The PDK used here is IHP SG13G2 with a modified .lib file: the timing, capacitance and power values were changed, while the .lef, .gds and wire RC files are unchanged. All results below are for the modified .lib, and differ from what the original PDK gives.

File: src/rtl/regbank_arbiter.sv
// regbank_arbiter
//   Round-robin arbiter and sequencer for a bank of 8 single-bit-style
//   registers that share a D input and a tri-state Q bus. One read or write
//   is in flight at a time. Every output is driven from a flop, so the bank
//   control lines never glitch on requester inputs.
//
// Ports
//   Clock           system clock, rising edge
//   Reset           synchronous active-high reset
//   Tick            global advance; the FSM only moves on edges with Tick=1
//   Req/ReqWrite    per-requester request level and direction (1 = write)
//   ReqAddr         3-bit register index per requester, packed
//   ReqData         write data per requester, packed
//   BusQ            shared register output bus
//   Grant           one-hot owner, held through ACCESS and DONE
//   Done            completion pulse to the owner (held while stalled)
//   RdData          last value read from the bus
//   RegD            common D to all registers
//   RegClockEnable  per-register write enable, at most one high
//   RegCs           per-register deselect (1 = high-Z), at most one low
module regbank_arbiter #(
    parameter int NrOfRequesters = 4,
    parameter int NrOfBits       = 8
) (
    input  logic                               Clock,
    input  logic                               Reset,
    input  logic                               Tick,
    input  logic [NrOfRequesters-1:0]          Req,
    input  logic [NrOfRequesters-1:0]          ReqWrite,
    input  logic [3*NrOfRequesters-1:0]        ReqAddr,
    input  logic [NrOfBits*NrOfRequesters-1:0] ReqData,
    input  logic [NrOfBits-1:0]                BusQ,
    output logic [NrOfRequesters-1:0]          Grant,
    output logic [NrOfRequesters-1:0]          Done,
    output logic [NrOfBits-1:0]                RdData,
    output logic [NrOfBits-1:0]                RegD,
    output logic [7:0]                         RegClockEnable,
    output logic [7:0]                         RegCs
);

    localparam int PtrW = $clog2(NrOfRequesters);

    typedef enum logic [1:0] {IDLE, ACCESS, DONE} state_t;

    // Unpacked views of the flattened request buses.
    logic [NrOfRequesters-1:0][2:0]          req_addr;
    logic [NrOfRequesters-1:0][NrOfBits-1:0] req_data;

    for (genvar g = 0; g < NrOfRequesters; g++) begin : g_unpack
        assign req_addr[g] = ReqAddr[3*g +: 3];
        assign req_data[g] = ReqData[NrOfBits*g +: NrOfBits];
    end

    state_t                    state_q, state_n;
    logic [PtrW-1:0]           ptr_q, ptr_n;
    logic [PtrW-1:0]           win_q, win_n;
    logic                      wr_q, wr_n;
    logic [2:0]                addr_q, addr_n;
    logic [NrOfRequesters-1:0] grant_n, done_n;
    logic [NrOfBits-1:0]       rddata_n, regd_n;
    logic [7:0]                ce_n, cs_n;

    // Round-robin pick: first set Req at ptr, ptr+1, ... wrapping at
    // NrOfRequesters (which need not be a power of two).
    logic            any_req;
    logic [PtrW-1:0] pick;

    always_comb begin
        logic [PtrW-1:0] cand;
        any_req = 1'b0;
        pick    = '0;
        cand    = '0;
        for (int k = 0; k < NrOfRequesters; k++) begin
            cand = PtrW'((int'(ptr_q) + k) % NrOfRequesters);
            if (!any_req && Req[cand]) begin
                any_req = 1'b1;
                pick    = cand;
            end
        end
    end

    always_ff @(posedge Clock) begin
        if (Reset) begin
            state_q        <= IDLE;
            ptr_q          <= '0;
            win_q          <= '0;
            wr_q           <= 1'b0;
            addr_q         <= '0;
            Grant          <= '0;
            Done           <= '0;
            RdData         <= '0;
            RegD           <= '0;
            RegClockEnable <= '0;
            RegCs          <= 8'hFF;
        end else begin
            state_q        <= state_n;
            ptr_q          <= ptr_n;
            win_q          <= win_n;
            wr_q           <= wr_n;
            addr_q         <= addr_n;
            Grant          <= grant_n;
            Done           <= done_n;
            RdData         <= rddata_n;
            RegD           <= regd_n;
            RegClockEnable <= ce_n;
            RegCs          <= cs_n;
        end
    end

    // Next-state and next-output logic. Outputs are computed one state
    // ahead so they land in flops together with the state they belong to.
    always_comb begin
        state_n  = state_q;
        ptr_n    = ptr_q;
        win_n    = win_q;
        wr_n     = wr_q;
        addr_n   = addr_q;
        grant_n  = Grant;
        done_n   = Done;
        rddata_n = RdData;
        regd_n   = RegD;
        ce_n     = RegClockEnable;
        cs_n     = RegCs;

        if (Tick) begin
            unique case (state_q)
                IDLE: begin
                    if (any_req) begin
                        state_n       = ACCESS;
                        win_n         = pick;
                        wr_n          = ReqWrite[pick];
                        addr_n        = req_addr[pick];
                        grant_n       = '0;
                        grant_n[pick] = 1'b1;
                        ce_n          = '0;
                        cs_n          = 8'hFF;
                        if (ReqWrite[pick]) begin
                            regd_n                 = req_data[pick];
                            ce_n[req_addr[pick]]   = 1'b1;
                        end else begin
                            cs_n[req_addr[pick]]   = 1'b0;
                        end
                    end
                end
                ACCESS: begin
                    // The register captures RegD on this same edge for a
                    // write; for a read the selected register is on BusQ.
                    state_n        = DONE;
                    done_n         = '0;
                    done_n[win_q]  = 1'b1;
                    ce_n           = '0;
                    cs_n           = 8'hFF;
                    if (!wr_q) rddata_n = BusQ;
                end
                DONE: begin
                    state_n = IDLE;
                    ptr_n   = (win_q == PtrW'(NrOfRequesters - 1)) ? '0 : win_q + 1'b1;
                    grant_n = '0;
                    done_n  = '0;
                end
                default: state_n = IDLE;
            endcase
        end
    end

endmodule

File: config.mk
export PLATFORM = ihp-sg13g2
export DESIGN_NAME = regbank_arbiter
export DESIGN_NICKNAME = d
export VERILOG_FILES = /design/src/rtl/regbank_arbiter.sv
export SDC_FILE = /design/constraint.sdc
export NUM_CORES = 1
export LEC_CHECK = 0
export ABC_CLOCK_PERIOD_IN_PS = 1760
export BUFFER_PORTS_ARGS = -buffer_cell sg13g2_buf_2
export CORE_MARGIN = 20
export CORE_UTILIZATION = 44
export DETAILED_ROUTE_END_ITERATION = 10
export HOLD_SLACK_MARGIN = 0.15
export LIB_FILES = /design/modified/sg13g2_stdcell_typ_1p20V_25C.lib
export PLACE_DENSITY = 0.76
export REMOVE_ABC_BUFFERS = 1
export SETUP_SLACK_MARGIN = 0.5
export SLEW_MARGIN = 20
export SYNTH_ARGS = -nofsm -noshare
export SYNTH_HDL_FRONTEND = slang
export SYNTH_SLANG_ARGS = --single-unit
File: constraint.sdc
create_clock -name Clock -period 1.76 [get_ports Clock]
set_clock_uncertainty 0.2 [all_clocks]
set_input_delay 0.176 -clock Clock [delete_from_list [all_inputs] [get_ports Clock]]
set_output_delay 0.176 -clock Clock [all_outputs]
set_load 0.1 [all_outputs]
File: ihp-sg13g2_excerpts/config.mk
# Excerpt of ihp-sg13g2/config.mk
# A value set with ?= is a default, which the design's own settings replace.
export DONT_USE_CELLS += \
sg13g2_lgcp_1 \
sg13g2_sighold \
sg13g2_slgcp_1 \
sg13g2_dfrbp_2
export IO_PLACER_V ?= Metal2
export IO_PLACER_H ?= Metal3
export MIN_ROUTING_LAYER    ?= Metal2
export MAX_ROUTING_LAYER    ?= Metal5
File: ihp-sg13g2_excerpts/tech.lef
# Excerpt of ihp-sg13g2/lef/sg13g2_tech.lef
LAYER Metal2
  TYPE ROUTING ;
  DIRECTION VERTICAL ;
  PITCH 0.48 ;
  WIDTH 0.20 ;
END Metal2
LAYER Metal3
  TYPE ROUTING ;
  DIRECTION HORIZONTAL ;
  PITCH 0.42 ;
  WIDTH 0.20 ;
END Metal3
LAYER Metal4
  TYPE ROUTING ;
  DIRECTION VERTICAL ;
  PITCH 0.48 ;
  WIDTH 0.20 ;
END Metal4
LAYER Metal5
  TYPE ROUTING ;
  DIRECTION HORIZONTAL ;
  PITCH 0.42 ;
  WIDTH 0.20 ;
END Metal5
# Excerpt of ihp-sg13g2/lef/sg13g2_stdcell.lef
SITE CoreSite
  CLASS CORE ;
  SIZE 0.48 BY 3.78 ;
END CoreSite
File: ihp-sg13g2_excerpts/setRC.tcl
# Excerpt of ihp-sg13g2/setRC.tcl
# Resistance in kohm and capacitance in pF, per um of wire. Final timing uses extracted values instead.
set_layer_rc -layer Metal2 -resistance 2.53519E-03 -capacitance 1.69121E-04
set_layer_rc -layer Metal3 -resistance 1.54329E-03 -capacitance 1.82832E-04
set_layer_rc -layer Metal4 -resistance 6.31424E-04 -capacitance 1.66454E-04
set_layer_rc -layer Metal5 -resistance 6.84051E-04 -capacitance 8.57431E-05
set_wire_rc -signal -resistance 2.07259E-03 -capacitance 1.73072E-04
set_wire_rc -clock -resistance 2.48603E-03 -capacitance 1.44812E-04
File: ihp-sg13g2_excerpts/modified/cells.lib
/* modified .lib: these are not the original PDK's values */
/* Excerpt of the modified library that the flow read. It holds, for a selection of cell families,
   the type with the most instances after synthesis of the first run. It also covers part of the
   worst setup path after synthesis of the first run. Delay tables are given for some arcs of that
   path, cut to the rows and columns near its slews and loads. Where several tables fit an arc's
   edges, the slowest sets its delay; tables that set no delay on this path are left out. Further
   tables are examples, with their first few index points only. Other cells, attributes and tables
   are omitted. */
/* /design/modified/sg13g2_stdcell_typ_1p20V_25C.lib (modified) */
library (sg13g2_stdcell_typ_1p20V_25C) {
  delay_model : table_lookup;
  capacitive_load_unit (1,pf);
  leakage_power_unit : "1pW";
  time_unit : "1ns";
  voltage_unit : "1V";
  nom_voltage : 1.2;
  power_lut_template (POWER_7x7ds1) {
    variable_1 : input_transition_time;
    variable_2 : total_output_net_capacitance;
  }
  lu_table_template (TIMING_DELAY_7x7ds1) {
    variable_1 : input_net_transition;
    variable_2 : total_output_net_capacitance;
  }
  power_lut_template (passive_POWER_7x1ds1) {
    variable_1 : input_transition_time;
  }
  cell (sg13g2_a21oi_1) {
    area : 9.072;
    cell_leakage_power : 70.9757;
    pin (Y) {
      direction : "output";
      function : "!((A1*A2)+B1)";
      timing () {
        related_pin : "A1";
        timing_sense : negative_unate;
        timing_type : combinational;
        cell_rise (TIMING_DELAY_7x7ds1) {
          index_1 ("0.0186, 0.0966");
          index_2 ("0.001, 0.0234, 0.039");
          values ( \
            "0.0483175, 0.184064, 0.276798", \
            "0.0748272, 0.217497, 0.310668" \
          );
        }
      }
    }
    pin (A1) {
      direction : "input";
      capacitance : 0.00256183;
      rise_capacitance : 0.00253803;
      fall_capacitance : 0.00258563;
    }
    pin (A2) {
      direction : "input";
      capacitance : 0.00259207;
      rise_capacitance : 0.00263145;
      fall_capacitance : 0.00255269;
    }
    pin (B1) {
      direction : "input";
      capacitance : 0.00244655;
      rise_capacitance : 0.00250648;
      fall_capacitance : 0.00238662;
    }
  }
  cell (sg13g2_and2_1) {
    area : 9.072;
    cell_leakage_power : 93.5748;
    pin (X) {
      direction : "output";
      function : "(A*B)";
    }
    pin (A) {
      direction : "input";
      capacitance : 0.00254256;
      rise_capacitance : 0.00254437;
      fall_capacitance : 0.00254074;
    }
    pin (B) {
      direction : "input";
      capacitance : 0.00253612;
      rise_capacitance : 0.0025895;
      fall_capacitance : 0.00248274;
    }
  }
  cell (sg13g2_and2_2) {
    area : 10.8864;
    pin (X) {
      direction : "output";
      function : "(A*B)";
      timing () {
        related_pin : "B";
        timing_sense : positive_unate;
        timing_type : combinational;
        cell_rise (TIMING_DELAY_7x7ds1) {
          index_1 ("0.0186, 0.0966");
          index_2 ("0.001, 0.0468");
          values ( \
            "0.110569, 0.210199", \
            "0.153582, 0.254116" \
          );
        }
      }
    }
    pin (A) {
      direction : "input";
      capacitance : 0.00253864;
      rise_capacitance : 0.00254264;
      fall_capacitance : 0.00253463;
    }
    pin (B) {
      direction : "input";
      capacitance : 0.00255322;
      rise_capacitance : 0.00261141;
      fall_capacitance : 0.00249503;
    }
  }
  cell (sg13g2_buf_1) {
    area : 7.2576;
    cell_leakage_power : 141.206;
    pin (X) {
      direction : "output";
      function : "A";
    }
    pin (A) {
      direction : "input";
      capacitance : 0.00210495;
      rise_capacitance : 0.00213224;
      fall_capacitance : 0.00207767;
    }
  }
  cell (sg13g2_buf_8) {
    area : 23.5872;
    pin (X) {
      direction : "output";
      function : "A";
      timing () {
        related_pin : "A";
        timing_sense : positive_unate;
        timing_type : combinational;
        cell_rise (TIMING_DELAY_7x7ds1) {
          index_1 ("0.0186, 0.0966");
          index_2 ("0.001, 0.1872, 0.312");
          values ( \
            "0.0608987, 0.140295, 0.18811", \
            "0.10211, 0.182788, 0.23044" \
          );
        }
      }
    }
    pin (A) {
      direction : "input";
      capacitance : 0.00796618;
      rise_capacitance : 0.00809923;
      fall_capacitance : 0.00783313;
    }
  }
  cell (sg13g2_dfrbpq_1) {
    area : 48.9888;
    cell_leakage_power : 653.46;
    pin (Q) {
      direction : "output";
      function : "IQ";
      timing () {
        related_pin : "CLK";
        timing_sense : non_unate;
        timing_type : rising_edge;
        cell_rise (TIMING_DELAY_7x7ds1) {
          index_1 ("0.0186, 0.0966, 0.174");
          index_2 ("0.001, 0.0234, 0.039");
          values ( \
            "0.193827, 0.274729, 0.328441", \
            "0.240415, 0.32203, 0.375886", \
            "0.272244, 0.35371, 0.407552" \
          );
        }
      }
    }
    pin (CLK) {
      direction : "input";
      capacitance : 0.00279738;
      rise_capacitance : 0.00299904;
      fall_capacitance : 0.0025621;
      internal_power () {
        rise_power (passive_POWER_7x1ds1) {
          index_1 ("0.0186, 0.0966");
          values ( \
            "0.0118201, 0.0114067" \
          );
        }
      }
    }
    pin (D) {
      direction : "input";
      capacitance : 0.00143382;
      rise_capacitance : 0.00142363;
      fall_capacitance : 0.00144402;
    }
    pin (RESET_B) {
      direction : "input";
      capacitance : 0.00513753;
      rise_capacitance : 0.00514756;
      fall_capacitance : 0.00512916;
    }
    ff (IQ,IQN) {
      clear : "RESET_B'";
      clocked_on : "CLK";
      next_state : "D";
    }
  }
  cell (sg13g2_inv_1) {
    area : 5.4432;
    cell_leakage_power : 72.4537;
    pin (Y) {
      direction : "output";
      function : "!(A)";
      timing () {
        related_pin : "A";
        timing_sense : negative_unate;
        timing_type : combinational;
        cell_rise (TIMING_DELAY_7x7ds1) {
          index_1 ("0.0186, 0.0966");
          index_2 ("0.001, 0.0234");
          values ( \
            "0.0259115, 0.10697", \
            "0.0501901, 0.160498" \
          );
        }
      }
    }
    pin (A) {
      direction : "input";
      capacitance : 0.00312552;
      rise_capacitance : 0.00318193;
      fall_capacitance : 0.00306912;
    }
  }
  cell (sg13g2_mux4_1) {
    area : 38.1024;
    cell_leakage_power : 432.427;
    pin (X) {
      direction : "output";
      function : "(A0*(!S0*!S1))+(A1*(S0*!S1))+(A2*(!S0*S1))+(A3*(S0*S1))";
      timing () {
        related_pin : "S0";
        timing_sense : positive_unate;
        timing_type : combinational;
        when : "(!A2 * A3 * S1)";
        cell_rise (TIMING_DELAY_7x7ds1) {
          index_1 ("0.0186, 0.0966");
          index_2 ("0.001, 0.0234");
          values ( \
            "0.10963, 0.183103", \
            "0.144343, 0.217985" \
          );
        }
      }
      internal_power () {
        related_pin : "S1";
        rise_power (POWER_7x7ds1) {
          index_1 ("0.0186, 0.0966");
          index_2 ("0.001, 0.0234, 0.039");
          values ( \
            "0.00617227, 0.00642061, 0.00645854", \
            "0.00641579, 0.00671658, 0.00673634" \
          );
        }
      }
    }
    pin (A0) {
      direction : "input";
      capacitance : 0.00342235;
      rise_capacitance : 0.00347583;
      fall_capacitance : 0.00336887;
    }
    pin (A1) {
      direction : "input";
      capacitance : 0.00339448;
      rise_capacitance : 0.00344468;
      fall_capacitance : 0.0033443;
    }
    pin (A2) {
      direction : "input";
      capacitance : 0.00342069;
      rise_capacitance : 0.00347204;
      fall_capacitance : 0.00336934;
    }
    pin (A3) {
      direction : "input";
      capacitance : 0.00349666;
      rise_capacitance : 0.00354657;
      fall_capacitance : 0.00344673;
    }
    pin (S0) {
      direction : "input";
      capacitance : 0.010146;
      rise_capacitance : 0.0120917;
      fall_capacitance : 0.00820029;
    }
    pin (S1) {
      direction : "input";
      capacitance : 0.0061722;
      rise_capacitance : 0.00624016;
      fall_capacitance : 0.00610424;
    }
  }
  cell (sg13g2_nand2_1) {
    area : 7.2576;
    cell_leakage_power : 70.6837;
    pin (Y) {
      direction : "output";
      function : "!(A*B)";
      internal_power () {
        related_pin : "B";
        rise_power (POWER_7x7ds1) {
          index_1 ("0.0186, 0.0966");
          index_2 ("0.001, 0.0234, 0.039");
          values ( \
            "0.00220587, 0.00237271, 0.0023448", \
            "0.00203336, 0.00221878, 0.00222465" \
          );
        }
      }
    }
    pin (A) {
      direction : "input";
      capacitance : 0.00352083;
      rise_capacitance : 0.00357172;
      fall_capacitance : 0.00346995;
    }
    pin (B) {
      direction : "input";
      capacitance : 0.00363331;
      rise_capacitance : 0.00377716;
      fall_capacitance : 0.00348944;
    }
  }
  cell (sg13g2_nand3b_1) {
    area : 12.7008;
    pin (Y) {
      direction : "output";
      function : "!(!A_N*B*C)";
      timing () {
        related_pin : "C";
        timing_sense : negative_unate;
        timing_type : combinational;
        cell_fall (TIMING_DELAY_7x7ds1) {
          index_1 ("0.0186, 0.0966, 0.174");
          index_2 ("0.001, 0.0234");
          values ( \
            "0.0644511, 0.210053", \
            "0.0911872, 0.242838", \
            "0.109065, 0.27074" \
          );
        }
      }
    }
    pin (A_N) {
      direction : "input";
      capacitance : 0.00271152;
      rise_capacitance : 0.00274807;
      fall_capacitance : 0.00267496;
    }
    pin (B) {
      direction : "input";
      capacitance : 0.00362717;
      rise_capacitance : 0.00375612;
      fall_capacitance : 0.0034982;
    }
    pin (C) {
      direction : "input";
      capacitance : 0.0036476;
      rise_capacitance : 0.0037956;
      fall_capacitance : 0.00349961;
    }
  }
  cell (sg13g2_nor2_1) {
    area : 7.2576;
    cell_leakage_power : 62.1926;
    pin (Y) {
      direction : "output";
      function : "!(A+B)";
      timing () {
        related_pin : "A";
        timing_sense : negative_unate;
        timing_type : combinational;
        cell_rise (TIMING_DELAY_7x7ds1) {
          index_1 ("0.0186, 0.0966, 0.174");
          index_2 ("0.001, 0.0234");
          values ( \
            "0.0390115, 0.160813", \
            "0.0610179, 0.189757", \
            "0.0729752, 0.215012" \
          );
        }
      }
    }
    pin (A) {
      direction : "input";
      capacitance : 0.00304068;
      rise_capacitance : 0.00301218;
      fall_capacitance : 0.00306918;
    }
    pin (B) {
      direction : "input";
      capacitance : 0.00291906;
      rise_capacitance : 0.00299277;
      fall_capacitance : 0.00284534;
    }
  }
  cell (sg13g2_o21ai_1) {
    area : 9.072;
    cell_leakage_power : 134.238;
    pin (Y) {
      direction : "output";
      function : "!((A1+A2)*B1)";
      timing () {
        related_pin : "A1";
        timing_sense : negative_unate;
        timing_type : combinational;
        cell_rise (TIMING_DELAY_7x7ds1) {
          index_1 ("0.0186, 0.0966");
          index_2 ("0.001, 0.0234, 0.039");
          values ( \
            "0.0681783, 0.2281, 0.337604", \
            "0.0972553, 0.261153, 0.370945" \
          );
        }
      }
    }
    pin (A1) {
      direction : "input";
      capacitance : 0.00354013;
      rise_capacitance : 0.00363739;
      fall_capacitance : 0.00344287;
    }
    pin (A2) {
      direction : "input";
      capacitance : 0.00350763;
      rise_capacitance : 0.00370392;
      fall_capacitance : 0.00331134;
    }
    pin (B1) {
      direction : "input";
      capacitance : 0.00337011;
      rise_capacitance : 0.0034646;
      fall_capacitance : 0.00327562;
    }
  }
  cell (sg13g2_or4_1) {
    area : 14.5152;
    cell_leakage_power : 147.69;
    pin (X) {
      direction : "output";
      function : "(A+B+C+D)";
      timing () {
        related_pin : "A";
        timing_sense : positive_unate;
        timing_type : combinational;
        cell_rise (TIMING_DELAY_7x7ds1) {
          index_1 ("0.0186, 0.0966, 0.174");
          index_2 ("0.001, 0.0234, 0.039");
          values ( \
            "0.074305, 0.15091, 0.199514", \
            "0.121693, 0.19813, 0.24675", \
            "0.154439, 0.232234, 0.280677" \
          );
        }
      }
    }
    pin (A) {
      direction : "input";
      capacitance : 0.00292427;
      rise_capacitance : 0.00293915;
      fall_capacitance : 0.00290939;
    }
    pin (B) {
      direction : "input";
      capacitance : 0.00282178;
      rise_capacitance : 0.00286144;
      fall_capacitance : 0.00278213;
    }
    pin (C) {
      direction : "input";
      capacitance : 0.00278476;
      rise_capacitance : 0.00284237;
      fall_capacitance : 0.00272716;
    }
    pin (D) {
      direction : "input";
      capacitance : 0.00269199;
      rise_capacitance : 0.00280982;
      fall_capacitance : 0.00257415;
    }
  }
  cell (sg13g2_tiehi) {
    area : 7.2576;
    cell_leakage_power : 58.6468;
    pin (L_HI) {
      direction : "output";
      function : "1";
    }
  }
}
Results with the modified .lib:
# Use of the excerpt's cells after synthesis of the first run
# synth_cells_by_type
cell	count	total_area_um2
nand2_1	50	362.9
dfrbpq_1	47	2302.5
a21oi_1	31	281.2
nor2_1	19	137.9
mux4_1	12	457.2
inv_1	10	54.4
buf_1	9	65.3
and2_1	5	45.4
o21ai_1	5	45.4
nand3b_1	4	50.8
buf_8	2	47.2
or4_1	1	14.5
and2_2	1	10.9
tiehi	1	7.3
types not in the excerpt (9)	46	465.7
all cells	243	4348.5

# Slew, load and delay along the worst setup path after synthesis of the first run
# OpenSTA, ideal clock, no wires.
# synth_path_start
kind	register to register
launch_clk_at_ns	0.0000
# synth_path_arcs
cell	pins	edge_in_out	in_slew_ns	output_load_pF	arc_delay_ns
dfrbpq_1	CLK -> Q	rise -> rise	0.0000	0.0156	0.2352
nand2_1	A -> Y	rise -> fall	0.0906	0.0050	0.0762
a221oi_1	B1 -> Y	fall -> rise	0.0573	0.0058	0.1563
nand2b_1	A_N -> Y	rise -> rise	0.1455	0.0081	0.1282
buf_8	A -> X	rise -> rise	0.0568	0.0508	0.1025
mux4_1	S0 -> X	rise -> rise	0.0435	0.0132	0.1607
and2_2	B -> X	rise -> rise	0.0674	0.0157	0.1696
buf_8	A -> X	rise -> rise	0.0659	0.0364	0.1011
nand3b_1	C -> Y	rise -> fall	0.0364	0.0026	0.0810
a21oi_1	A1 -> Y	fall -> rise	0.0645	0.0014	0.0666
# synth_path_end
arrival_time_ns	1.2774
t_required_ns	1.4033
slack_ns	0.1259

Results with the modified .lib:
==> results, run 1 <==
- The count of endpoints failing setup in the final report is 0.
- The cell type of the slowest stage on the worst timing path is dfrbpq_2.
- The clock passes through at most 2 buffers.
- The global-route wire length before repair is 18.5 mm.
- The timing-limited maximum frequency is 570 MHz.
- The count of cells in the finished layout, fillers not included, comes to 468.
- The detailed router placed 2536 vias in this run.
- The areal power density over the cells is 349 nW/um^2.
- The synthesized design contains 47 register bits.
- The initial utilization of the core area, before any placement, comes to 0.465.
- The area of the die is 19400 sq um.
- The area of all placed cells without fillers is 6870 sq um.
- For this run, the post-layout net count is 532.
- The total length of routed wires is 12.4 mm.
- The dominant register cell in the synthesized netlist is dfrbpq_1.
- The slew of the pin with the lowest slew margin is 265 ps.
- The setup path with the least slack is of type flop to flop.
- The count of final hold-check violations is 1.
- The number of primary I/O pins is 103.
- The layout overhead on the synthesized area is 58.0%.
- The xor-xnor portion of the synthesized cell area is 0.
- For this run, the number of Yosys warnings is 1.
- The setup slack of the critical path after layout is 4.14 ps.
- Clock tree synthesis inserted a total of 9 buffers.
- The type of origin of the critical path is a flop.
- The mux contribution to synthesized area is 0.109.
- The fraction of final layout cells sized beyond drive strength 1 is 0.353.
- The worst-case IR drop observed on VDD is 0.00199 V.
- Headroom to the max-slew limit came out at 0.894.
- The all-layer global routing usage is 0.0872.
- The clock-pin slew on the worst setup and hold paths is 50 ps.
- Of the post-synthesis cell area, the dominant cell type holds 0.529.
- The post-synthesis compound-gate area fraction is 0.121.
- The clock net in this run drives a total of 47 sinks.
- The flow inserted 0 tap cells.
- The number of max-slew violations in the final report is 0.
- The repair_antennas step left the layout with diodes totalling 0.
- Once placement finished, the instance area stood at 5740 sq um.
- The post-synthesis cell count is 243.
- The average instance area after synthesis is 17.9 sq um.
- The number of antenna violations at the first check in global routing is 0.
- The DRC violation count after routing is 0.
- The number of max-fanout violations in the final report is 0.
- STA classifies the critical path endpoint as a flop.
- Prior to clock tree synthesis, the placed netlist has a worst setup slack of -85.6 ps.
- The worst-path maximum fanout is 4.
- The worst hold path class is input port to flop.
- Detailed placement ended at an HPWL of 8.25 mm.
- The core area is 9340 sq um.
- The dominant combinational cell family by area after synthesis is simple AND/OR/NAND/NOR gates.
- Entering global routing, the biggest net connects 9 pins.
- The run finished, with violations left.
- By area the synthesized netlist is led by dfrbpq_1, mux4_1, nand2_1.
- At the later pin of the worst-skew pair, clock insertion delay measures 240 ps.
- The cell area that synthesis handed to floorplanning was 4350 sq um.
- The delay of the slowest critical-path stage is 270 ps.
- The TritonCTS clock tree is done.
- The per-cell routed wire length is 26.4 microns.
- From left edge to right edge, the die measures 139 microns.
- The end-of-flow core utilization is 0.735.
- The number of distinct library cells after synthesis is 23.
- The post-placement cell count is 402.
- The worst-case hold slack is -96.6 ps.
- Of the total synthesized cell area, the portion taken by AND, OR, NAND and NOR gates is 0.196.
- The number of H-tree levels is 3.
- The number of I/O port buffers is 102.
- In the finished design, the share of the clock period the worst path needs comes to 0.998.
- The post-detailed-route via-to-cell ratio is 5.42.
- The count of max-cap constraint violations is 0.
- The final antenna-violating net count is 0.
- The final weighted congestion of routability-driven global placement is 0.603.
- The time the worst path needs with I/O delays and setup is 1760 ps.
- The die outline height is 139 microns.
- Of the synthesized area, sequential elements account for 0.529.
- The cell type with the largest total area after synthesis is dfrbpq_1.
- The leakage power summed over all cells is 225 nW.
- Setup repair after global routing could not meet its margin everywhere.
- The global-route congestion overflow total is 0.
- The final reports fail on negative hold slack.
- The number of hold buffers added after CTS was 42.
- Data on the critical path arrives at its endpoint at 1640 ps.
- The DRC marker count from the first detailed-route iteration is 105.
- The site row count is 25.
- The pre-antenna-repair detailed-routing pass consisted of 4 iterations.
- The data required time at the worst endpoint is 1640 ps.
- The number of global-route vias before repair is 2608.
- The cell chosen for the clock root is buf_4.
- Traced cell by cell, the critical path runs through nand2_2, a221oi_1, nand2b_2, buf_8, mux4_1, buf_2, nor3_2, and2_2, a22oi_1.
-- routing by layer --
layer,wire [microns],track usage,up-vias,part of all wire
Metal4,426,0.00216,0,0.034
Metal1,-,-,1293,-
Metal5,0,0,-,0
Metal2,7220,0.251,1169,0.58
Metal3,4720,0.114,74,0.38
-- cell usage in the layout (no fill, tap or decap) --
master         count
a21oi_1           23
a21oi_2            8
a221oi_1           1
a22oi_1           17
and2_1             2
and2_2             4
and3_2             1
buf_1             25
buf_16             1
buf_2            107
buf_4             11
buf_8              5
dfrbpq_1          45
dfrbpq_2           2
dlygate4sd2_1      1
dlygate4sd3_1     41
inv_1             11
mux2_1             1
mux4_1            12
nand2_1           34
nand2_2           16
nand2b_1           6
nand2b_2           2
nand3_1            3
nand3b_1           4
nor2_1            17
nor2_2             2
nor2b_1            7
nor2b_2            5
nor3_2             1
o21ai_1            5
or4_1              1
tiehi             47
-- logic make-up after synthesis --
logic type,count (synthesis)
flops,47
buf+inv,23
compound gates,54
simple gates,105
mux,13
other cells,1
-- through the flow --
stage               setup TNS, ps  power [mW]
finish                          0        2.40
global route                -2560        2.47
CTS                         -13.5        2.38
detailed placement          -1090        1.96
global placement             -460        1.95
floorplan                   -6770        1.84
-- worst paths after layout --
path / from / endpoint / slack (ps) / depth (start not counted)
setup / recovery: ptr_q[1]$_SDFFE_PP0P_ / RegCs[7]$_SDFFE_PP1P_ / 4 / 9
hold / removal: Reset / RegClockEnable[3]$_SDFFE_PP0P_ / -100 / 2
setup reg to reg: ptr_q[1]$_SDFFE_PP0P_ / RegCs[7]$_SDFFE_PP1P_ / 4 / 9
hold reg to reg: RegCs[7]$_SDFFE_PP1P_ / RegCs[7]$_SDFFE_PP1P_ / 160 / 2
-- cell usage after synthesis (2+ instances only) --
library cell and number:
buf_8 2, nand2_1 50, nand2b_1 8, nand3b_1 4
nand3_1 3, o21ai_1 5, mux4_1 12, dfrbpq_1 47
buf_2 2, buf_1 9, inv_1 10, nor2_1 19
a21oi_1 31, and2_1 5, a22oi_1 17, nor2b_1 12
-- worst max-delay path, delay by kind of cell (launching register included) --
family	cells	cell delay, ps
multiplexers	1	230
AND/OR/NAND/NOR	4	460
buffers and inverters	2	190
AO/OA/AOI/OAI	2	230
flip-flops	1	270
-- repair_timing --
action | in CTS | in global routing
setup endpoints to repair | 38 | 45
setup buffers | 11 | 3
endpoints found under the hold margin | 36 | 9
resized for setup | 36 | 9
pin swaps | 11 | 8
-- power breakdown --
| group | internal [mW] | switching, mW |
|---|---|---|
| combinational | 0.176 | 0.274 |
| clock | 0.137 | 0.229 |
| sequential | 1.57 | 0.0188 |
-- area by class of cell --
class                      instances  area [sq um]
clock inverter                     1          5.44
timing repair buffer             182          2030
clock buffer                       9           131
sequential                        47          2310
fill                             411          2470
multi-input combinational        172          2000
inverter                          10          54.4
tie                               47           341
-- registers in the layout (all words and copies together) (netlist names) --
signal,count
RegClockEnable,8
ptr_q,2
Done,4
Grant,4
state_q,2
win_q,2
RegCs,8
wr_q,1
RdData,8
RegD,8
(Power assumes the default switching activity.)
==> run 2: changes to the inputs <==
--- a/config.mk
+++ b/config.mk
@@ -14,4 +14,5 @@
 export LIB_FILES = /design/modified/sg13g2_stdcell_typ_1p20V_25C.lib
 export PLACE_DENSITY = 0.76
+export RECOVER_POWER = 25
 export REMOVE_ABC_BUFFERS = 1
 export SETUP_SLACK_MARGIN = 0.5
==> constraint.sdc (replaced) <==
create_clock -name Clock -period 1.76 [get_ports Clock]
set_clock_uncertainty 0.2 [all_clocks]
set_input_delay 0.264 -clock Clock [delete_from_list [all_inputs] [get_ports Clock]]
set_output_delay 0.264 -clock Clock [all_outputs]
set_load 0.1 [all_outputs]
Results with the modified .lib:
==> results, run 2 (synthesis results as in run 1) <==
- The clock buffer count from CTS is 9.
- The worst setup path is of the flop to flop kind.
- The worst-path maximum fanout is 4.
- The clock-pin slew on the worst setup and hold paths is 50 ps.
- Setup repair after global routing could not meet its margin everywhere.
- Power spread over the standard cell area amounts to 351 nW/um^2.
- Counting cells, the worst reg-to-reg path comes to 9.
- The worst hold path class is input port to flop.
- The delay of the slowest critical-path stage is 270 ps.
- The number of antenna violations at the first check in global routing is 0.
- The count of max-cap constraint violations is 0.
- The final reports fail on negative setup slack.
- The well tap count is 0.
- Once placement finished, the instance area stood at 5830 sq um.
- The detailed-placement wirelength estimate is 8.23 mm.
- The worst endpoint data arrival time is 1700 ps.
- Entering global routing, the biggest net connects 9 pins.
- The final standard cell count with taps included and fillers excluded is 462.
- The worst register-to-register path ends at RegClockEnable[7]$_SDFFE_PP0P_.
- The source of the worst register-to-register timing path is ptr_q[1]$_SDFFE_PP0P_.
- Across every metal layer, demand over resource in global routing totals 0.0742.
- The most critical setup path has its endpoint at RegClockEnable[7]$_SDFFE_PP0P_.
- The setup slack of the most critical reg-to-reg path is -30 ps.
- The per-cell routed wire length is 24.3 microns.
- The post-placement cell count is 415.
- The count of endpoints failing setup in the final report is 7.
- The final weighted congestion of routability-driven global placement is 0.605.
- The analysis attributes to net switching a power of 0.525 mW.
- STA classifies the critical path endpoint as a flop.
- The number of antenna diodes in the final layout is 0.
- The number of iterations in the first detailed-routing pass is 4.
- The number of max-slew violations in the final report is 0.
- The combinational share of power is 0.185.
- Detailed routing inserted a total of 2438 vias.
- The cell type of the slowest stage on the worst timing path is dfrbpq_2.
- The internal portion of total power is 1.88 mW.
- The global-route congestion overflow total is 0.
- TritonCTS built the clock tree.
- The finished cells cover 6850 sq um.
- The post-detailed-route via-to-cell ratio is 5.28.
- For the worst-skew pair, the clock arrives at the later sink with an insertion delay of 250 ps.
- The final period utilization is 1.02.
- Across the VDD grid, the largest voltage drop is 0.00458 V.
- At the pin with the least slew margin, the transition time is 475 ps.
- The region available for standard cell placement spans 9340 sq um.
- In this run the static leakage power is 224 nW.
- The tightest hold path in the finished design has a slack of 161 ps.
- In this run the horizontal extent of the chip is 139 microns.
- The number of max-fanout violations in the final report came to 0.
- The number of global-route vias before repair is 2415.
- The flow ran to the end, but the final reports show violations.
- The clock tree synthesis step divided the H-tree into 3 levels.
- The number of I/O port buffers is 102.
- The time the worst path needs with I/O delays and setup is 1790 ps.
- The floorplan step set the die height to 139 microns.
- The type of origin of the critical path is a flop.
- The site row count is 25.
- Of the total power, the share spent switching nets is 0.218.
- The starting utilization of the core area is 0.465.
- The count of final hold-check violations is 0.
- The global-route wire length before repair is 15.7 mm.
- The relative slew slack is 0.811.
- The DRC marker count from the first detailed-route iteration is 122.
- The share of total power dissipated in sequential elements is 0.660.
- After layout, the worst setup slack is -33.8 ps.
- For this run, design rule violations remaining after detail routing come to 0.
- The area of the die is 19400 sq um.
- The data required time at the worst endpoint is 1660 ps.
- Leaving out fill and tap cells, the most frequent cell in the layout is buf_2.
- In the final design database the tool counted 526 nets.
- The critical path starts at ptr_q[1]$_SDFFE_PP0P_.
- The number of primary I/O pins is 103.
- Of the total power, the clock network draws 0.155.
- Clock tree synthesis selected as its root buffer the cell buf_4.
- The timing-limited maximum frequency is 557 MHz.
- The count of nets left with antenna violations once routing finished came out at 0.
- For the final routed database, the setup TNS stands at -126 ps.
- In the final layout, the share of cells above drive strength 1 is 0.368.
- The clock passes through at most 2 buffers.
- Walking the worst path, the cells encountered are buf_2, mux2_1, a22oi_1, nand2b_1, buf_8, mux4_1, nand3_1, o21ai_1, nor2b_1.
- Relative to the synthesized area, the layout overhead comes to 57.4%.
- For this run, the share of the core covered by cells in the final layout is 0.733.
- The total length of routed wires is 11.2 mm.
- The top cell types in the final layout, fill and taps aside, are buf_2, buf_1, tiehi.
- The clock drives 47 sinks.
==> run 2: changes by cell type in the layout (fill, tap and decap cells not counted), moves of 3 or more <==
cell	before	now
a21oi_2	8	17
dlygate4sd3_1	41	19
nand2_2	16	23
buf_1	25	52
buf_2	107	76
a21oi_1	23	14
buf_8	5	8
nand2_1	34	27
buf_4	11	28
==> run 2: cell type report <==
class / count / area [sq um]
clock buffers: 9 / 131
clock inverters: 1 / 5.44
fillers: 414 / 2500
inverters: 10 / 54.4
multi-input cells: 172 / 2070
flip-flops and latches: 47 / 2310
tie cells: 47 / 341
repair buffers: 176 / 1930
==> run 2: worst max-delay path: cells and delay by family, from the launching register on <==
kind / cells / cell delay [ps]
compound gates: 2 / 210
buf+inv: 2 / 240
flops: 1 / 270
mux: 2 / 270
simple gates: 3 / 460
==> run 2: power by group through the flow <==
stage	clock network, mW	registers, mW	logic (mW)
after detailed placement	0	1.60	0.363
after floorplan	0	1.71	0.139
final	0.371	1.58	0.445
after CTS	0.378	1.58	0.410
after global placement	0	1.60	0.358
after global routing	0.418	1.58	0.472
==> run 2: per-layer routing <==
layer	part of all wire	up-vias	GRT usage	wire length, microns
Metal2	0.57	1120	0.202	6430
Metal3	0.40	37	0.107	4510
Metal5	0	-	0	0
Metal4	0.027	0	0	300
Metal1	-	1281	-	-
==> run 2: worst min-delay path by stage <==
stage | to | cells past startpoint | from | slack, ps
final | RegCs[2]$_SDFFE_PP1P_ | 4 | Reset | 160
after detailed placement | Done[2]$_SDFFE_PP0P_ | 2 | Done[2]$_SDFFE_PP0P_ | 150
after global routing | RegD[2]$_SDFFE_PP0P_ | 4 | ReqData[26] | 150
after floorplan | RegClockEnable[7]$_SDFFE_PP0P_ | 1 | Reset | 120
after global placement | RegClockEnable[3]$_SDFFE_PP0P_ | 2 | RegClockEnable[3]$_SDFFE_PP0P_ | 140
after CTS | RegD[6]$_SDFFE_PP0P_ | 4 | ReqData[14] | 150
==> run 2: repair_timing <==
action                                  in CTS  in global routing
cloned                                       0                  0
resized for setup                           38                 64
setup buffers                                9                  9
endpoints found under the hold margin       15                  2
pin swaps                                   23                 21
hold buffers                                13                  6
endpoints found under the setup margin      39                 71
==> run 2: stage by stage <==
| stage | setup WS, ps | power [mW] |
|---|---|---|
| after floorplan | -317 | 1.84 |
| final | -33.8 | 2.40 |
| after global placement | -131 | 1.96 |
| after global routing | -112 | 2.47 |
| after detailed placement | -154 | 1.97 |
| after CTS | -39.4 | 2.37 |
==> run 3: changes to the inputs <==
ABC_CLOCK_PERIOD_IN_PS = 1540   (was 1760)
CORE_UTILIZATION = 45   (was 44)
PLACE_DENSITY = 0.78   (was 0.76)
clock period = 1.54 ns   (was 1.76 ns; I/O delays follow)
Results with the modified .lib:
==> results, run 3 (synthesis results as in run 1) <==
- The data required time at the worst endpoint is 1450 ps.
- The number of iterations in the first detailed-routing pass is 4.
- Counting every sink on the clock net gives 47.
- For this design the static power due to leakage is 195 nW.
- The internal power of the cells totals 2.25 mW.
- The count of final hold-check violations came to 0.
- The cell chosen for the clock root is buf_4.
- Timing analysis after detailed placement gives a worst setup slack of -299 ps.
- The worst hold path class is input port to flop.
- The most common cell after layout, fill and taps aside is buf_1.
- TritonCTS built the clock tree.
- The fraction of final layout cells sized beyond drive strength 1 is 0.447.
- STA classifies the critical path endpoint as a flop.
- The number of antenna violations at the first check in global routing is 0.
- Along the worst path, the maximum fanout reaches 3.
- The worst hold path cell count is 4.
- The clock insertion delay at the later pin of the skew report is 260 ps.
- The final reports fail on negative setup slack.
- The areal power density over the cells is 345 nW/um^2.
- The sum of negative setup slack is -14520 ps.
- The worst endpoint data arrival time is 2080 ps.
- The global-route congestion overflow total is 0.
- Across every metal layer, demand over resource in global routing totals 0.0989.
- The number of buffers between clock root and the deepest sink is 2.
- From left edge to right edge, the die measures 138 microns.
- In this run the critical register-to-register path is captured at Grant[3]$_SDFFE_PP0P_.
- At the pin with the least slew margin, the transition time is 334 ps.
- The number of clock buffers added by TritonCTS is 9.
- The setup slack of the critical path after layout is -623 ps.
- Across the run, the number of max-cap violations was 0.
- The via count is 3292.
- The startpoint of the tightest hold check path is ReqData[30].
- The site row count is 25.
- Excluding fillers, the count of instances in the completed layout stands at 508.
- The number of buffers added to fix hold violations after cts is 10.
- The maximum number of pins on one net before global-route repair is 9.
- The worst register-to-register path has a depth of 16.
- In the routed layout, each cell is associated on average with a via count of 6.48.
- The per-cell routed wire length is 37.8 microns.
- The area of the die is 19100 sq um.
- The clock-pin slew on the worst setup and hold paths is 70 ps.
- The source of the worst register-to-register timing path is ptr_q[0]$_SDFFE_PP0P_.
- Summing all multi-input logic gate instances after layout gives 2040 sq um.
- The peak ir drop on the vdd network is 0.00647 V.
- The setup slack of the most critical reg-to-reg path is -620 ps.
- The area growth from synthesis to layout is 98.2%.
- The detailed-placement wirelength estimate is 8.98 mm.
- The worst-case hold slack is 142 ps.
- In this run the power spent charging and discharging nets is 0.723 mW.
- Setup violations remaining at the end of the flow were counted as 32.
- In the finished design, the share of the clock period the worst path needs comes to 1.40.
- The die is 138 microns tall.
- At the end of routability-driven placement, the weighted congestion stood at 0.600.
- The repair_antennas step left the layout with diodes totalling 0.
- For this run, the top clock speed supported by timing is 462 MHz.
- The combinational share of power is 0.226.
- The number of H-tree levels is 3.
- Input and output buffers added on the ports amount to 102.
- The number of max-slew violations in the final report was 0.
- The end of the worst hold path is RegD[6]$_SDFFE_PP0P_.
- During tapcell insertion the tool placed 0 well taps.
- The starting utilization of the core area is 0.470.
- The DRC violation count after routing is 0.
- The detail route stage leaves a number of antenna-violating nets equal to 0.
- The core area is 9250 sq um.
- The worst pin sits at a relative slew slack of 0.867.
- Of the total power, the share spent switching nets is 0.243.
- 103 I/O pins were placed.
- The worst setup path is of the flop to flop kind.
- In the final design database the tool counted 572 nets.
- The share of total power in the clock network is 0.155.
- The number of global-route vias before repair was 2699.
- The completed layout was analyzed and its total power is 2.97 mW.
- In the layout the commonest cells are buf_1, buf_2, tiehi.
- For this block, the initial DRC count from the detailed router was 435.
- The post-placement cell count is 419.
- The first global-routing pass estimated 20.5 mm of wire.
- The type of origin of the critical path is a flop.
- For the finished layout, the period the worst path requires is 2160 ps.
- After filler insertion, the fill cell instance count of the layout stands at 206.
- The proportion of power drawn by flip-flops and latches is 0.618.
- Setup repair after global routing could not meet its margin everywhere.
- The final layout contains routed wiring with a total length of 19.2 mm.
- The area used by sequential logic in the layout is 2370 sq um.
- The number of max-fanout violations in the final report came to 0.
- The run finished, with violations left.
[run 3: cell type report]
type / count / share of cell area
Clock buffer: 9 / 0.0152
Multi-Input combinational cell: 172 / 0.237
Clock inverter: 1 / 0.000631
Inverter: 10 / 0.00694
Sequential cell: 47 / 0.275
Tie cell: 47 / 0.0396
Timing Repair Buffer: 222 / 0.426
[run 3: worst max-delay path by stage]
stage	to	slack [ps]	startpoint	cells past startpoint
6_report	Grant[3]$_SDFFE_PP0P_	-620	ptr_q[0]$_SDFFE_PP0P_	16
3_3_place_gp	RegD[6]$_SDFFE_PP0P_	-230	Req[2]	10
2_1_floorplan	RegClockEnable[2]$_SDFFE_PP0P_	-530	ptr_q[1]$_SDFFE_PP0P_	7
3_5_place_dp	RegClockEnable[0]$_SDFFE_PP0P_	-300	Req[0]	9
4_1_cts	RegClockEnable[5]$_SDFFE_PP0P_	-220	ptr_q[1]$_SDFFE_PP0P_	9
5_1_grt	Grant[2]$_SDFFE_PP0P_	-670	ptr_q[0]$_SDFFE_PP0P_	16
[run 3: metal layers]
metal,GRT usage,vias to the layer above,routed length [microns]
Metal1,-,1382,-
Metal2,0.274,1605,9920
Metal3,0.133,303,6960
Metal4,0.00776,2,2290
Metal5,0,-,14
[run 3: repair_timing]
item | CTS | global route
cloned | 0 | 0
endpoints found under the hold margin | 20 | 6
setup buffers | 31 | 38
pin swaps | 11 | 16
setup endpoints to repair | 86 | 87
resized for setup | 192 | 51
[run 3: stage by stage]
| stage | area, sq um | utilization |
|---|---|---|
| after floorplan | 4550 | - |
| after global placement | 5900 | 0.638 |
| after detailed placement | 5900 | 0.638 |
| after CTS | 8030 | 0.867 |
| after global routing | 8620 | 0.932 |
| final | 8620 | 0.932 |
[run 3: critical path, stage by stage, from the launching register on]
cell and delay, ps:
dfrbpq_2 250, inv_1 90, a221oi_1 260, buf_1 140
buf_1 70, buf_1 80, buf_1 90, buf_2 90
buf_2 90, buf_1 70, buf_1 80, buf_1 90
buf_2 80, buf_1 90, nor2b_2 60, a22oi_1 130
nor2_1 60
[run 3: power groups by stage]
stage	logic, mW	clock network, mW	registers (mW)
global route	0.697	0.503	1.84
global placement	0.421	0	1.83
floorplan	0.158	0	1.95
finish	0.673	0.461	1.84
CTS	0.554	0.433	1.84
detailed placement	0.430	0	1.83
